File: src/rtl/centipede_audio_out.sv
// centipede_audio_out
//   Output stage behind the POKEY mix. Box-car decimates the 8-bit unsigned
//   mix by 2**DECIM_LOG2, centres it, volume-scales it to 16-bit signed PCM,
//   presents it on a valid/ready handshake and drives a first-order
//   sigma-delta 1-bit DAC from the held PCM word.
//
//   Optional feature: define CENTIPEDE_AUDIO_DCBLOCK_EN to insert a DC-blocking
//   high-pass (y = x - x_prev + y_prev - y_prev/256, saturated) at PCM rate.
//
// Ports
//   clk_cpu_4x   in   6 MHz clock, all state on rising edge
//   reset_cpu_n  in   asynchronous active-low reset
//   sample_en    in   strobe marking a new audio_in sample
//   audio_in     in   [7:0] unsigned mix, 8'h80 = silence
//   volume       in   [3:0] gain = volume + 1
//   mute         in   forces a zero word when high on a boundary strobe
//   pcm_data     out  [15:0] signed PCM
//   pcm_valid    out  pcm_data holds an unconsumed word
//   pcm_ready    in   consumer accept (with pcm_valid)
//   pcm_overrun  out  sticky: a word was overwritten before acceptance
//   dac_out      out  sigma-delta bitstream
module centipede_audio_out #(
    parameter int unsigned DECIM_LOG2 = 5
) (
    input  logic        clk_cpu_4x,
    input  logic        reset_cpu_n,
    input  logic        sample_en,
    input  logic [7:0]  audio_in,
    input  logic [3:0]  volume,
    input  logic        mute,
    output logic [15:0] pcm_data,
    output logic        pcm_valid,
    input  logic        pcm_ready,
    output logic        pcm_overrun,
    output logic        dac_out
);

    localparam int unsigned SW = 8 + DECIM_LOG2;

    logic [DECIM_LOG2-1:0] cnt;
    logic [SW-1:0]         sum;
    logic [SW-1:0]         total;
    logic                  boundary;
    logic [7:0]            avg;
    logic signed [12:0]    c13;
    logic signed [12:0]    g13;
    logic signed [12:0]    s13;
    logic [15:0]           pcm;
    logic [15:0]           x;
    logic [15:0]           y;
    logic [15:0]           sd_acc;
    logic [15:0]           u;

    assign boundary = sample_en && (cnt == '1);
    assign total    = sum + SW'(audio_in);
    assign avg      = total[SW-1:DECIM_LOG2];

    // Centre to -128..127, then scale by 1..16; product fits 13 bits signed.
    assign c13 = 13'(signed'({1'b0, avg})) - 13'sd128;
    assign g13 = signed'(13'({1'b0, volume}) + 13'd1);
    assign s13 = c13 * g13;

    // s13 lies in -2048..2032, so bit 12 is redundant and the shift is exact.
    assign pcm = {s13[11:0], 4'b0000};
    assign x   = mute ? '0 : pcm;

`ifdef CENTIPEDE_AUDIO_DCBLOCK_EN
    logic signed [15:0] x_prev;
    logic signed [15:0] y_prev;
    logic signed [17:0] y18;

    always_comb begin
        y18 = 18'(signed'(x)) - 18'(x_prev) + 18'(y_prev) - 18'(y_prev >>> 8);
        y   = y18[15:0];
        if (y18[17:15] != 3'b000 && y18[17:15] != 3'b111)
            y = y18[17] ? 16'h8000 : 16'h7FFF;
    end

    always_ff @(posedge clk_cpu_4x or negedge reset_cpu_n) begin
        if (!reset_cpu_n) begin
            x_prev <= '0;
            y_prev <= '0;
        end else if (boundary) begin
            x_prev <= signed'(x);
            y_prev <= signed'(y);
        end
    end
`else
    assign y = x;
`endif

    // Decimator
    always_ff @(posedge clk_cpu_4x or negedge reset_cpu_n) begin
        if (!reset_cpu_n) begin
            cnt <= '0;
            sum <= '0;
        end else if (sample_en) begin
            if (boundary) begin
                cnt <= '0;
                sum <= '0;
            end else begin
                cnt <= cnt + 1'b1;
                sum <= total;
            end
        end
    end

    // Output register and handshake. A boundary always loads; an accept in the
    // same cycle consumes the old word, so only an unaccepted word overruns.
    always_ff @(posedge clk_cpu_4x or negedge reset_cpu_n) begin
        if (!reset_cpu_n) begin
            pcm_data    <= '0;
            pcm_valid   <= 1'b0;
            pcm_overrun <= 1'b0;
        end else if (boundary) begin
            pcm_data  <= y;
            pcm_valid <= 1'b1;
            if (pcm_valid && !pcm_ready)
                pcm_overrun <= 1'b1;
        end else if (pcm_valid && pcm_ready) begin
            pcm_valid <= 1'b0;
        end
    end

    // Sigma-delta: carry out of the offset-binary accumulator is the DAC bit.
    assign u = pcm_data ^ 16'h8000;

    always_ff @(posedge clk_cpu_4x or negedge reset_cpu_n) begin
        if (!reset_cpu_n) begin
            sd_acc  <= '0;
            dac_out <= 1'b0;
        end else begin
            {dac_out, sd_acc} <= {1'b0, sd_acc} + {1'b0, u};
        end
    end

endmodule

File: config.mk
export PLATFORM = asap7
export DESIGN_NAME = centipede_audio_out
export DESIGN_NICKNAME = d
export VERILOG_FILES = /design/src/rtl/centipede_audio_out.sv
export SDC_FILE = /design/constraint.sdc
export NUM_CORES = 1
export LEC_CHECK = 0
export ABC_AREA = 1
export CORE_UTILIZATION = 40
export CORNER = TC
export CTS_CLUSTER_DIAMETER = 20
export DETAILED_ROUTE_END_ITERATION = 10
export DONT_BUFFER_PORTS = 1
export GPL_TIMING_DRIVEN = 0
export MAX_ROUTING_LAYER = M5
export PLACE_DENSITY_LB_ADDON = 0.05
export SLEW_MARGIN = 5
export SYNTH_ARGS = -nofsm -noshare
export SYNTH_HDL_FRONTEND = slang
export SYNTH_SLANG_ARGS = --single-unit
File: constraint.sdc
# times in ps, capacitances in fF
create_clock -name clk_cpu_4x -period 935 [get_ports clk_cpu_4x]
set_clock_uncertainty 20 [all_clocks]
set_input_delay 93.5 -clock clk_cpu_4x [delete_from_list [all_inputs] [get_ports clk_cpu_4x]]
set_output_delay 93.5 -clock clk_cpu_4x [all_outputs]
set_load 0.5 [all_outputs]
# Yosys cells after proc, flatten, opt, wreduce, memory -nomap -nowiden
# Index checks and enable logic that the tools add are counted.
[op_classes]
mul = 1
bitwise_logic = 1
muxes = 5
n_addsub = 5
eq_ne = 1
reduce_logical = 6
[op_table]
columns = ["op", "n"]
rows = [
  ["$add A16 B16 Y17", 1],
  ["$mux W16", 1],
  ["$add A13 B8 Y13", 1],
  ["$mux W13", 1],
  ["$mul A9 B6 Y12", 1],
  ["$sub A8 B8 Y9 const B", 1],
  ["$add A4 B1 Y5 const B", 1],
  ["$add A5 B1 Y5 const B", 1],
  ["$eq A5 B5 Y1 const B", 1],
  ["$mux W5", 1],
  ["$logic_and A1 B1 Y1", 3],
  ["$mux W1", 2],
  ["$reduce_and A2 Y1", 1],
  ["$reduce_bool A2 Y1", 1],
  ["$logic_not A1 Y1", 1],
  ["$not A1 Y1", 1],
]
[totals]
wordCells = 26
output_inout_bits = 19
input_bits = 17
regBits = 53

# Depth between registers and ports, before layout
# Gate-level depths: netlist (run 1).
[depth]
ltp_word = 4
ltp_mapped = 24
ltp_nobuf = 24

# Worst setup path after synthesis (run 1)
# Ideal clock, no wire load.
[synth_path]
path_type = "in2reg"
from = "input port audio_in[0]"
to = "register pcm_data[14]"
path_stages = 22
arrival_ps = 661.8
slack_ps = 225.9
cell_sequence = "INVx1 NOR2x1 FAx1 AOI21x1 OAI21x1 OAI21x1 NAND2x1 XOR2x2 AND2x2 FAx1 INVx1 XOR2x2 FAx1 FAx1 INVx1 FAx1 AND2x2 OR3x1 NAND3x1 AOI22x1 NOR3x1 OAI21x1"
[synth_between]
elab_chain_cells = 4
[synth_lines]
columns = ["element", "line_no", "rtl"]
rows = [
  ["from (decl)", "28", "input logic [7:0] audio_in,"],
  ["$add A13 B8 Y13", "55", "assign total = sum + SW'(audio_in);"],
  ["$sub A8 B8 Y9", "59", "assign c13 = 13'(signed'({1'b0, avg})) - 13'sd128;"],
  ["$mul A9 B6 Y12", "61", "assign s13 = c13 * g13;"],
  ["$mux W16", "65", "assign x = mute ? '0 : pcm;"],
  ["to (signal assigned)", "116", "pcm_data <= y;"],
  ["to (decl)", "31", "output logic [15:0] pcm_data,"],
]
# Every way passes these cells.
# A chain may end at the register's enable or synchronous reset.

# Worst setup path in the final report (run 1)
[layout_path]
from = "register sum[0]"
to = "register pcm_data[14]"
[layout_between]
elab_chain_cells = 4
[layout_lines]
columns = ["element", "line_no", "rtl"]
rows = [
  ["from (decl)", "41", "logic [SW-1:0] sum;"],
  ["from (signal assigned)", "103", "sum <= total;"],
  ["$add A13 B8 Y13", "55", ""],
  ["$sub A8 B8 Y9", "59", ""],
  ["$mul A9 B6 Y12", "61", ""],
  ["$mux W16", "65", ""],
]
# Every way passes these cells.

==> qor.txt, run 1 <==
Critical path origin: sum[0]$_DFFE_PN0P_
Clock Sinks: 45
unrepaired setup endpoints after global routing: no
Post-CTS Repair Setup Buffers: 0
Die H: 14.10 microns
root buf cell: BUFx4
critical path endpoint category: register
max_slew headroom: 37.18%
grt ovf: 0
main combinational cell family by area after synthesis: simple AND/OR/NAND/NOR gates
max-cap viol count: 0
FF+latch count, synth: 45
setup TNS: 0 ps
Hold Crit Class: in2reg
DP Area: 63.15 sq um
delay of the slowest critical-path stage: 71 ps
nets@finish: 549
outcome: completed
CP delay by family, top: adder cells
Main synth FF type: DFFASRHQNx1
LEAKAGE: 39.71 nW
Post-synth ARST share: 100.0%
WL per Instance: 1.614 microns
post-synthesis xor/xnor area fraction: 14.67%
Finished Cell Area: 64.25 sq um
worst vdd ir: 0.001670 V
share of cells above drive strength 1: 20.93%
most used cell, CP: FAx1
register area share after synthesis: 29.15%
CP Buf/Inv Count: 2
worst skew pair latency: 61 ps
R2R cell count: 21
post-synthesis adder-cell area fraction: 6.153%
Tmin final: 722.7 ps
clk buf depth: 2
CTS clk-pin slew, worst paths: 31 ps
worst-margin pin slew: 201.0 ps
Reg power frac: 19.3%
die area: 198.7 sq um
Inserted Clock Buffers: 5
critical-path cell list: NOR2x1 > FAx1 > AOI21x1 > OAI21x1 > OAI21x1 > NAND2x1 > XOR2x2 > AND2x2 > FAx1 > INVx1 > XOR2x2 > FAx1 > FAx1 > INVx1 > FAx1 > AND2x2 > OR3x1 > NAND3x1 > AOI22x1 > NOR3x1 > OAI21x1
largest net degree at the start of global routing: 46
CP max FO: 6
most common cell after layout, fill and taps aside: INVx1
Final Hold Viols: 0
H-tree depth: 2
RR Endpoint: pcm_data[14]$_DFFE_PN0P_
Total Routing Usage GR: 8.421%
starting density of the core: 40.91%
CP Launch Type: register
first-pass GRT wire length: 1.634 mm
r2r setup slk: 212 ps
via count: 3630
most frequent cells in the layout: INVx1 (96), NOR2x1 (54), DFFASRHQNx1 (45), TIEHIx1 (45), XOR2x2 (38)
GP Congestion: 0.5611
Rows: 44
DRC violations left: 0
Final ANT Viol Nets: 0
Yosys warning count: 1
simple-gate share of the synthesized area: 21.00%
Core Area: 143.1 sq um
Die X-Extent: 14.10 microns
Critical Path RT: 956 ps
initial DRC count: 57
Vias per Instance: 6.010
combinational share of power: 74.9%
post-synthesis compound-gate area fraction: 20.60%
Net Switching: 278.1 uW
WS Path Type: reg2reg
fmax: 1.384 GHz
TritonCTS clock tree: done
Post-Synthesis Cells: 460
Clk pwr share: 5.7%
Final setup viols: 0
cell internal pwr: 320.2 uW
Synth cell types: 34
Inserted Diodes: 0
Pre-antenna DRT Iters: 4
CP max stage cell: FAx1
IO buf count: 0
CP Depth: 21
PD cells: 9312 nW/um^2
Arr. time, crit path: 744 ps
Mapped Area: 58.52 sq um
max-slew violation count: 0
CP endpoint: pcm_data[14]$_DFFE_PN0P_
Switching Share: 46.48%
vias in the first global route: 3465
final wirelength: 975 microns
IO Pins: 36
post-detail-place hpwl: 813.8 microns
Avg Cell Area, Syn: 0.1272 sq um
worst r2r src: sum[0]$_DFFE_PN0P_
period utilization: 77.29%
area grow syn2layout: 9.791%
-- logic make-up after synthesis --
group | after synthesis
AOI/OAI and AO/OA | 105
xor gates and xnor gates | 53
adders and majority gates | 18
buffers and inverters | 105
DFF | 45
other | 2
and+or+nand+nor | 132
-- worst reg2reg max path: stages (launching register included) --
cell and delay [ps]:
DFFASRHQNx1 68, NOR2x1 28, FAx1 32, AOI21x1 22, OAI21x1 16, OAI21x1 41, NAND2x1 18, XOR2x2 47
AND2x2 29, FAx1 39, INVx1 17, XOR2x2 31, FAx1 71, FAx1 38, INVx1 26, FAx1 33
AND2x2 29, OR3x1 22, NAND3x1 16, AOI22x1 20, NOR3x1 26, OAI21x1 16
-- through the flow --
stage | hold WS (ps) | total power [mW] | cells | util, % | setup WS, ps
after global placement | 49.33 | 0.5658 | 595 | 44.14 | 170.8
final | 16.73 | 0.5983 | 604 | 44.91 | 212.3
after floorplan | 46.37 | 0.5347 | 507 | - | 225.9
after detailed placement | 50.91 | 0.5693 | 595 | 44.14 | 168.2
after CTS | 15.33 | 0.6045 | 604 | 44.91 | 205.7
after global routing | 12.90 | 0.6301 | 604 | 44.91 | 172.0
-- power by group through the flow --
stage | clock network [mW] | logic (mW) | registers (mW)
global route | 0.0367 | 0.476 | 0.118
global placement | 0 | 0.448 | 0.118
floorplan | 0 | 0.419 | 0.115
detailed placement | 0 | 0.451 | 0.118
finish | 0.0342 | 0.448 | 0.116
CTS | 0.0352 | 0.453 | 0.116
-- routing by layer --
| metal | track usage, % | wire (microns) | part of all wire, % |
|---|---|---|---|
| M7 | - | 0 | 0 |
| M6 | - | 0 | 0 |
| M5 | 1.605 | 28 | 2.9 |
| M4 | 2.125 | 56 | 5.7 |
| M2 | 13.95 | 388 | 40 |
| M3 | 13.66 | 502 | 51 |
-- flip-flops by register name (all words and copies together), names as in the netlist --
| signal | flops |
|---|---|
| pcm_overrun | 1 |
| sum | 13 |
| dac_out | 1 |
| cnt | 5 |
| pcm_valid | 1 |
| pcm_data | 12 |
| sd_acc | 12 |
-- timing repair --
item                       in CTS  in global routing
setup endpoints to repair       0                  0
hold buffers                    1                  0
resized for setup               0                  0
hold endpoints to repair       45                  0
-- cell type report --
class	count	area (sq um)
plain buffers	7	0.5249
clock buffers	5	0.5103
clock inverters	3	0.5249
fillers	795	78.80
inverters	98	4.316
multi-input cells	308	36.54
flip-flops and latches	45	17.06
well taps	88	2.566
tie cells	49	2.143
repair buffers	1	0.07290
-- worst min path at each step --
stage                                  startpoint                      end  slack [ps]  cells past startpoint
after global routing                    sample_en       sum[0]$_DFFE_PN0P_          13                      2
final                                   sample_en       sum[0]$_DFFE_PN0P_          17                      2
after CTS                               sample_en       cnt[0]$_DFFE_PN0P_          15                      1
after detailed placement  pcm_overrun$_DFFE_PN0P_  pcm_overrun$_DFFE_PN0P_          51                      2
after floorplan           pcm_overrun$_DFFE_PN0P_  pcm_overrun$_DFFE_PN0P_          46                      2
after global placement    pcm_data[7]$_DFFE_PN0P_  pcm_data[7]$_DFFE_PN0P_          49                      2
-- synth_stat cells (all sizes together), types with 11 or more instances --
| cell type | n | area share (%) |
|---|---|---|
| AND2 | 26 | 4.0 |
| AOI21 | 23 | 4.6 |
| NAND2 | 34 | 5.3 |
| DFFASRHQN | 45 | 29 |
| AO22 | 16 | 3.6 |
| AO21 | 20 | 3.0 |
| OAI21 | 18 | 3.6 |
| INV | 98 | 7.4 |
| NOR2 | 55 | 8.3 |
| XOR2 | 42 | 12 |
| XNOR2 | 11 | 3.1 |
| FA | 17 | 5.9 |
Power figures use the tool's default switching activity.
==> run 2: changes to the inputs <==
- ABC_AREA: 1 -> 0
- clock period: 935 -> 670 ps (I/O delays scaled with it)
==> qor.txt, run 2 <==
GP Congestion: 0.5885 (+4.9%)
Synth cell types: 48 (+41%)
register area share after synthesis: 28.27% (-0.87 points)
Post-synth ARST share: 100.0% (unchanged)
Main synth FF type: DFFASRHQNx1
Yosys warning count: 1 (unchanged)
Final Power: 958.6 uW (+60%)
outcome: finished, violations left
area grow syn2layout: 15.22%
via count: 4185 (+15%)
final wirelength: 1.162 mm (+19%)
Die H: 14.28 microns (+1.3%)
initial DRC count: 83 (+46%)
most frequent cells in the layout: INVx1 (63), DFFASRHQNx1 (45), TIEHIx1 (45)
grt ovf: 0 (unchanged)
clk buf depth: 2 (unchanged)
DRC violations left: 0 (unchanged)
starting density of the core: 40.69% (-0.22 points)
share of cells above drive strength 1: 38.49% (+18 points)
CTS clk-pin slew, worst paths: 27 ps (-4 ps)
Biggest register: sum
Avg Cell Area, Syn: 0.1368 sq um (+7.5%)
nets@finish: 563 (+2.6%)
CP max FO: 6 (unchanged)
root buf cell: BUFx4
Inserted Diodes: 0 (unchanged)
violated checks: negative setup slack
r2r setup slk: -129 ps (-341 ps)
LEAKAGE: 48.29 nW (+22%)
FF+latch count, synth: 45 (unchanged)
Die X-Extent: 14.28 microns (+1.3%)
IO Pins: 36 (unchanged)
max-slew violation count: 0 (unchanged)
PD cells: 13790 nW/um^2 (+48%)
RR Endpoint: pcm_data[14]$_DFFE_PN0P_
worst skew pair latency: 60 ps (about the same)
Mapped Area: 60.33 sq um (+3.1%)
Core Area: 148.3 sq um (+3.6%)
Final ANT Viol Nets: 0 (unchanged)
WL per Instance: 1.874 microns (+16%)
Vias per Instance: 6.750 (+12%)
Filler cells: 804 (+1.1%)
Largest register FFs: 13 (unchanged)
hold_ws: 7.442 ps (-9.287 ps)
hold path endpoint: sum[1]$_DFFE_PN0P_
CP Launch Type: register
biggest regs: sum: 13 flops, pcm_data: 12 flops, sd_acc: 12 flops
Synth top cells by count: INVx1 (63), DFFASRHQNx1 (45), XNOR2x2 (30)
max-cap viol count: 0 (unchanged)
hold depth: 3 (+1)
Clock Sinks: 45 (unchanged)
Post-Synthesis Cells: 441 (-4.1%)
Total Routing Usage GR: 9.208% (+0.79 points)
post-synth top area cell: DFFASRHQNx1
period utilization: 119.3% (+42 points)
Pre-antenna DRT Iters: 4 (unchanged)
R2R cell count: 24 (+14%)
most common cell after layout, fill and taps aside: INVx1
vias in the first global route: 3849 (+11%)
die area: 203.9 sq um (+2.7%)
hold path startpoint: audio_in[1]
Finished Cell Area: 69.52 sq um (+8.2%)
Final Hold Viols: 0 (unchanged)
Arr. time, crit path: 821 ps (+77 ps)
WS Path Type: reg2reg
fmax: 1.251 GHz (-9.6%)
Tmin final: 799.1 ps (+76.41 ps)
Synth area leaders: DFFASRHQNx1 (28%), XNOR2x2 (8.0%), FAx1 (5.8%)
largest net degree at the start of global routing: 46 (unchanged)
Rows: 45 (+2.3%)
H-tree depth: 2 (unchanged)
Critical Path RT: 692 ps (-264 ps)
most common cell in the netlist: INVx1
first-pass GRT wire length: 1.894 mm (+16%)
Inserted Clock Buffers: 5 (unchanged)
Hold Crit Class: in2reg
Final setup viols: 6 (+6)
share of the synthesized area in the top cell type: 28.27% (-0.87 points)
critical path endpoint category: register
max_slew headroom: 34.05% (-3.1 points)
worst-margin pin slew: 211.1 ps (+10.03 ps)
post-detail-place hpwl: 888.8 microns (+9.2%)
dpl cells: 578 (-2.9%)
unrepaired setup endpoints after global routing: yes
worst vdd ir: 0.003311 V (+98%)
IO buf count: 0 (unchanged)
Setup WS post-layout: -129.1 ps (-341.4 ps)
TritonCTS clock tree: done
setup TNS: -496.0 ps (-496.0 ps)
DP Area: 65.22 sq um (+3.3%)
Layout Cells excl Fill: 620 (+2.6%)
worst r2r src: sum[0]$_DFFE_PN0P_
## run 2: changes by cell type after synthesis, sizes merged, moves of 10 or more
| cell | before | now |
|---|---|---|
| AOI21 | 23 | 2 |
| BUF | 7 | 21 |
| INV | 98 | 63 |
| MAJ | 1 | 27 |
| NAND2 | 34 | 15 |
| NOR2 | 55 | 20 |
| OAI21 | 18 | 8 |
| OR3 | 3 | 13 |
| XNOR2 | 11 | 34 |
| XOR2 | 42 | 21 |
## run 2: cell type report
type	count	area [sq um]	area share (%)
buffer	21	1.910	2.747
timing repair buffer	34	3.135	4.509
inverter	63	2.756	3.964
tap	90	2.624	3.775
clock buffer	7	0.8894	1.279
multi-input combinational	310	38.90	55.96
sequential	45	17.06	24.54
clock inverter	1	0.1021	0.1468
tie	49	2.143	3.083
## run 2: stage by stage
stage                     setup slack, ps  utilization, %
after global routing               -160.4           46.88
after floorplan                    -136.1               -
final                              -129.1           46.88
after global placement             -189.4           43.98
after CTS                          -133.0           46.32
after detailed placement           -192.5           43.98
## run 2: how the worst max path moves through the flow
stage | start | to | slack [ps]
detailed placement | sum[0]$_DFFE_PN0P_ | pcm_data[14]$_DFFE_PN0P_ | -193
CTS | sum[0]$_DFFE_PN0P_ | pcm_data[14]$_DFFE_PN0P_ | -133
global route | sum[0]$_DFFE_PN0P_ | pcm_data[14]$_DFFE_PN0P_ | -160
floorplan | sum[0]$_DFFE_PN0P_ | pcm_data[14]$_DFFE_PN0P_ | -136
finish | sum[0]$_DFFE_PN0P_ | pcm_data[14]$_DFFE_PN0P_ | -129
global placement | sum[0]$_DFFE_PN0P_ | pcm_data[14]$_DFFE_PN0P_ | -189
## run 2: what timing repair did
action | in CTS | in global routing
pin swaps | 15 | 15
hold buffers | 5 | 0
resized for setup | 3 | 4
setup buffers | 21 | 9
hold endpoints to repair | 49 | 0
endpoints found under the setup margin | 7 | 6
## run 2: logic make-up (layout without fill, tap and decap cells)
| group | count (synthesis) | after routing | synth area share (%) |
|---|---|---|---|
| flip-flops | 45 | 45 | 28.27 |
| other | 2 | 49 | 0.1450 |
| AND/OR/NAND/NOR | 111 | 111 | 17.09 |
| buffers and inverters | 84 | 126 | 7.637 |
| AO/OA/AOI/OAI | 100 | 100 | 20.47 |
| adder cells (fa/ha/maj) | 44 | 44 | 11.65 |
| XOR/XNOR | 55 | 55 | 14.74 |
## run 2: worst max-delay path: stages, from the launching register on
cell and delay, ps:
DFFASRHQNx1 65, INVx1 14, AND2x2 25, FAx1 30, INVx1 17, MAJx2 33, MAJx3 36, AO221x2 41
XNOR2x2 33, BUFx6f 22, OA211x2 38, AO211x2 24, OA211x2 34, AO221x1 36, XOR2x2 31, FAx1 53
BUFx3 26, FAx1 28, INVx1 16, MAJx2 30, MAJx2 30, MAJx2 29, AO21x1 21, OA211x2 36
AOI21x1 12
## run 2: layer usage
metal  GRT usage, %  vias to the layer above  wire length [microns]
M6                -                        0                      0
M3            14.43                      146                    588
M5            1.515                        0                     24
M7                -                        -                      0
M4            2.275                       25                     70
M1                -                     1590                      -
M2            16.13                     2424                    480
## run 2: report_power, final
part | leakage [nW] | internal (mW) | switching (mW)
combinational | 39.3 | 0.417 | 0.316
clock | 1.27 | 0.0257 | 0.0285
sequential | 7.73 | 0.134 | 0.0378
==> run 3: changes to the inputs <==
- CORE_UTILIZATION: 40 -> 31
==> qor.txt, run 3 (same netlist as run 2, synthesis figures left out) <==
worst-margin pin slew: 222.9 ps (+11.84 ps)
Setup WS post-layout: -116.7 ps (+12.44 ps)
most common cell after layout, fill and taps aside: INVx1
delay of the slowest critical-path stage: 68 ps (+3 ps)
CP max stage cell: DFFASRHQNx1
Core Area: 191.1 sq um (+29%)
Die H: 15.95 microns (+12%)
outcome: finished, violations left
CP delay by family, top: adder cells
WS Path Type: reg2reg
Arr. time, crit path: 809 ps (-12 ps)
root buf cell: BUFx4
vias in the first global route: 3992 (+3.7%)
Clock Sinks: 45 (unchanged)
IO Pins: 36 (unchanged)
TritonCTS clock tree: done
Filler cells: 954 (+19%)
initial DRC count: 81 (-2.4%)
pre-CTS setup slack: -200.4 ps (-7.933 ps)
violated checks: negative setup slack
LEAKAGE: 47.80 nW (-1.0%)
Rows: 51 (+13%)
R2R cell count: 26 (+8.3%)
max-slew violation count: 0 (unchanged)
largest net degree at the start of global routing: 46 (unchanged)
worst vdd ir: 0.002672 V (-19%)
most used cell, CP: MAJx2
Largest register FFs: 13 (unchanged)
max-cap viol count: 0 (unchanged)
Hold Crit Class: in2reg
nets@finish: 564 (+0.18%)
dpl cells: 590 (+2.1%)
CTS clk-pin slew, worst paths: 30 ps (+3 ps)
fmax: 1.271 GHz (+1.6%)
post-detail-place hpwl: 970.2 microns (+9.2%)
unrepaired setup endpoints after global routing: yes
Critical Path RT: 693 ps (about the same)
clk buf depth: 2 (unchanged)
via count: 4109 (-1.8%)
Inserted Clock Buffers: 5 (unchanged)
worst skew pair latency: 61 ps (about the same)
critical path endpoint category: register
share of cells above drive strength 1: 38.42% (-0.072 points)
biggest regs: sum: 13 flops, pcm_data: 12 flops, sd_acc: 12 flops
Final Hold Viols: 0 (unchanged)
starting density of the core: 31.57% (-9.1 points)
CP Buf/Inv Count: 7 (+2)
PD cells: 13730 nW/um^2 (-0.40%)
Vias per Instance: 6.491 (-3.8%)
most frequent cells in the layout: INVx1 (62), DFFASRHQNx1 (45), TIEHIx1 (45)
r2r setup slk: -117 ps (+12 ps)
Layout Cells excl Fill: 633 (+2.1%)
Total Routing Usage GR: 8.122% (-1.1 points)
area grow syn2layout: 15.66%
period utilization: 117.4% (-1.9 points)
Die X-Extent: 15.95 microns (+12%)
DRC violations left: 0 (unchanged)
CP max FO: 6 (unchanged)
H-tree depth: 2 (unchanged)
GP Congestion: 0.5705 (-3.1%)
Tmin final: 786.7 ps (-12.44 ps)
Final ANT Viol Nets: 0 (unchanged)
Pre-antenna DRT Iters: 4 (unchanged)
IO buf count: 0 (unchanged)
first-pass GRT wire length: 2.006 mm (+5.9%)
CP Launch Type: register
hold depth: 3 (unchanged)
max_slew headroom: 30.34% (-3.7 points)
WL per Instance: 1.987 microns (+6.0%)
grt ovf: 0 (unchanged)
die area: 254.4 sq um (+25%)
Biggest register: sum
Inserted Diodes: 0 (unchanged)
CP Depth: 26 (+8.3%)
final wirelength: 1.258 mm (+8.3%)
Final setup viols: 6 (unchanged)
[run 3: worst min-delay path: cells and delay by family]
family                 cells  cell delay (ps)
buffers and inverters      1               15
and+or+nand+nor            2               23
[run 3: final cells by class]
type	count	area, sq um	area share [%]
multi-input cells	310	38.93	55.79
inverters	63	2.770	3.970
plain buffers	21	1.881	2.695
flip-flops and latches	45	17.06	24.45
repair buffers	35	3.106	4.450
well taps	102	2.974	4.262
tie cells	49	2.143	3.071
clock inverters	2	0.2041	0.2925
clock buffers	6	0.7144	1.024
[run 3: timing repair]
item,CTS,global route
pin swaps,18,12
setup buffers,25,5
hold endpoints to repair,49,0
gates cloned,0,0
setup endpoints to repair,7,6
hold buffers,5,0
resized for setup,3,2
[run 3: path summary, 6_finish.rpt]
check / from / to
max: sum[0]$_DFFE_PN0P_ / pcm_data[14]$_DFFE_PN0P_
min: pcm_ready / pcm_overrun$_DFFE_PN0P_
max reg2reg: sum[0]$_DFFE_PN0P_ / pcm_data[14]$_DFFE_PN0P_
min reg2reg: pcm_overrun$_DFFE_PN0P_ / pcm_overrun$_DFFE_PN0P_
max in group asynchronous: reset_cpu_n / sum[5]$_DFFE_PN0P_
min in group asynchronous: reset_cpu_n / sum[11]$_DFFE_PN0P_
[run 3: layer usage]
| metal | global-route usage [%] | share of wire (%) | routed length [microns] |
|---|---|---|---|
| M7 | - | 0 | 0 |
| M4 | 1.846 | 5.7 | 72 |
| M3 | 12.81 | 49 | 620 |
| M2 | 14.48 | 43 | 538 |
| M6 | - | 0 | 0 |
| M5 | 1.163 | 2.1 | 27 |
[run 3: per-stage QoR]
stage / utilization [%] / instance area (sq um) / total power, mW / hold slack, ps / setup TNS [ps]
final: 36.51 / 69.78 / 0.9584 / 5.672 / -414.8
after global routing: 36.51 / 69.78 / 1.003 / 3.499 / -582.8
after CTS: 36.22 / 69.23 / 0.9516 / 4.099 / -493.1
after detailed placement: 34.31 / 65.57 / 0.8259 / 26.96 / -836.9
after global placement: 34.31 / 65.57 / 0.8223 / 26.81 / -802.7
after floorplan: - / 62.59 / 0.7723 / 25.84 / -454.7
[run 3: power breakdown]
group	total (mW)	switching [mW]	internal [mW]	leakage [nW]
combinational	0.735	0.318	0.417	38.9
sequential	0.171	0.0370	0.134	7.73
clock	0.0525	0.0308	0.0217	1.16
total	0.958	0.385	0.573	47.8
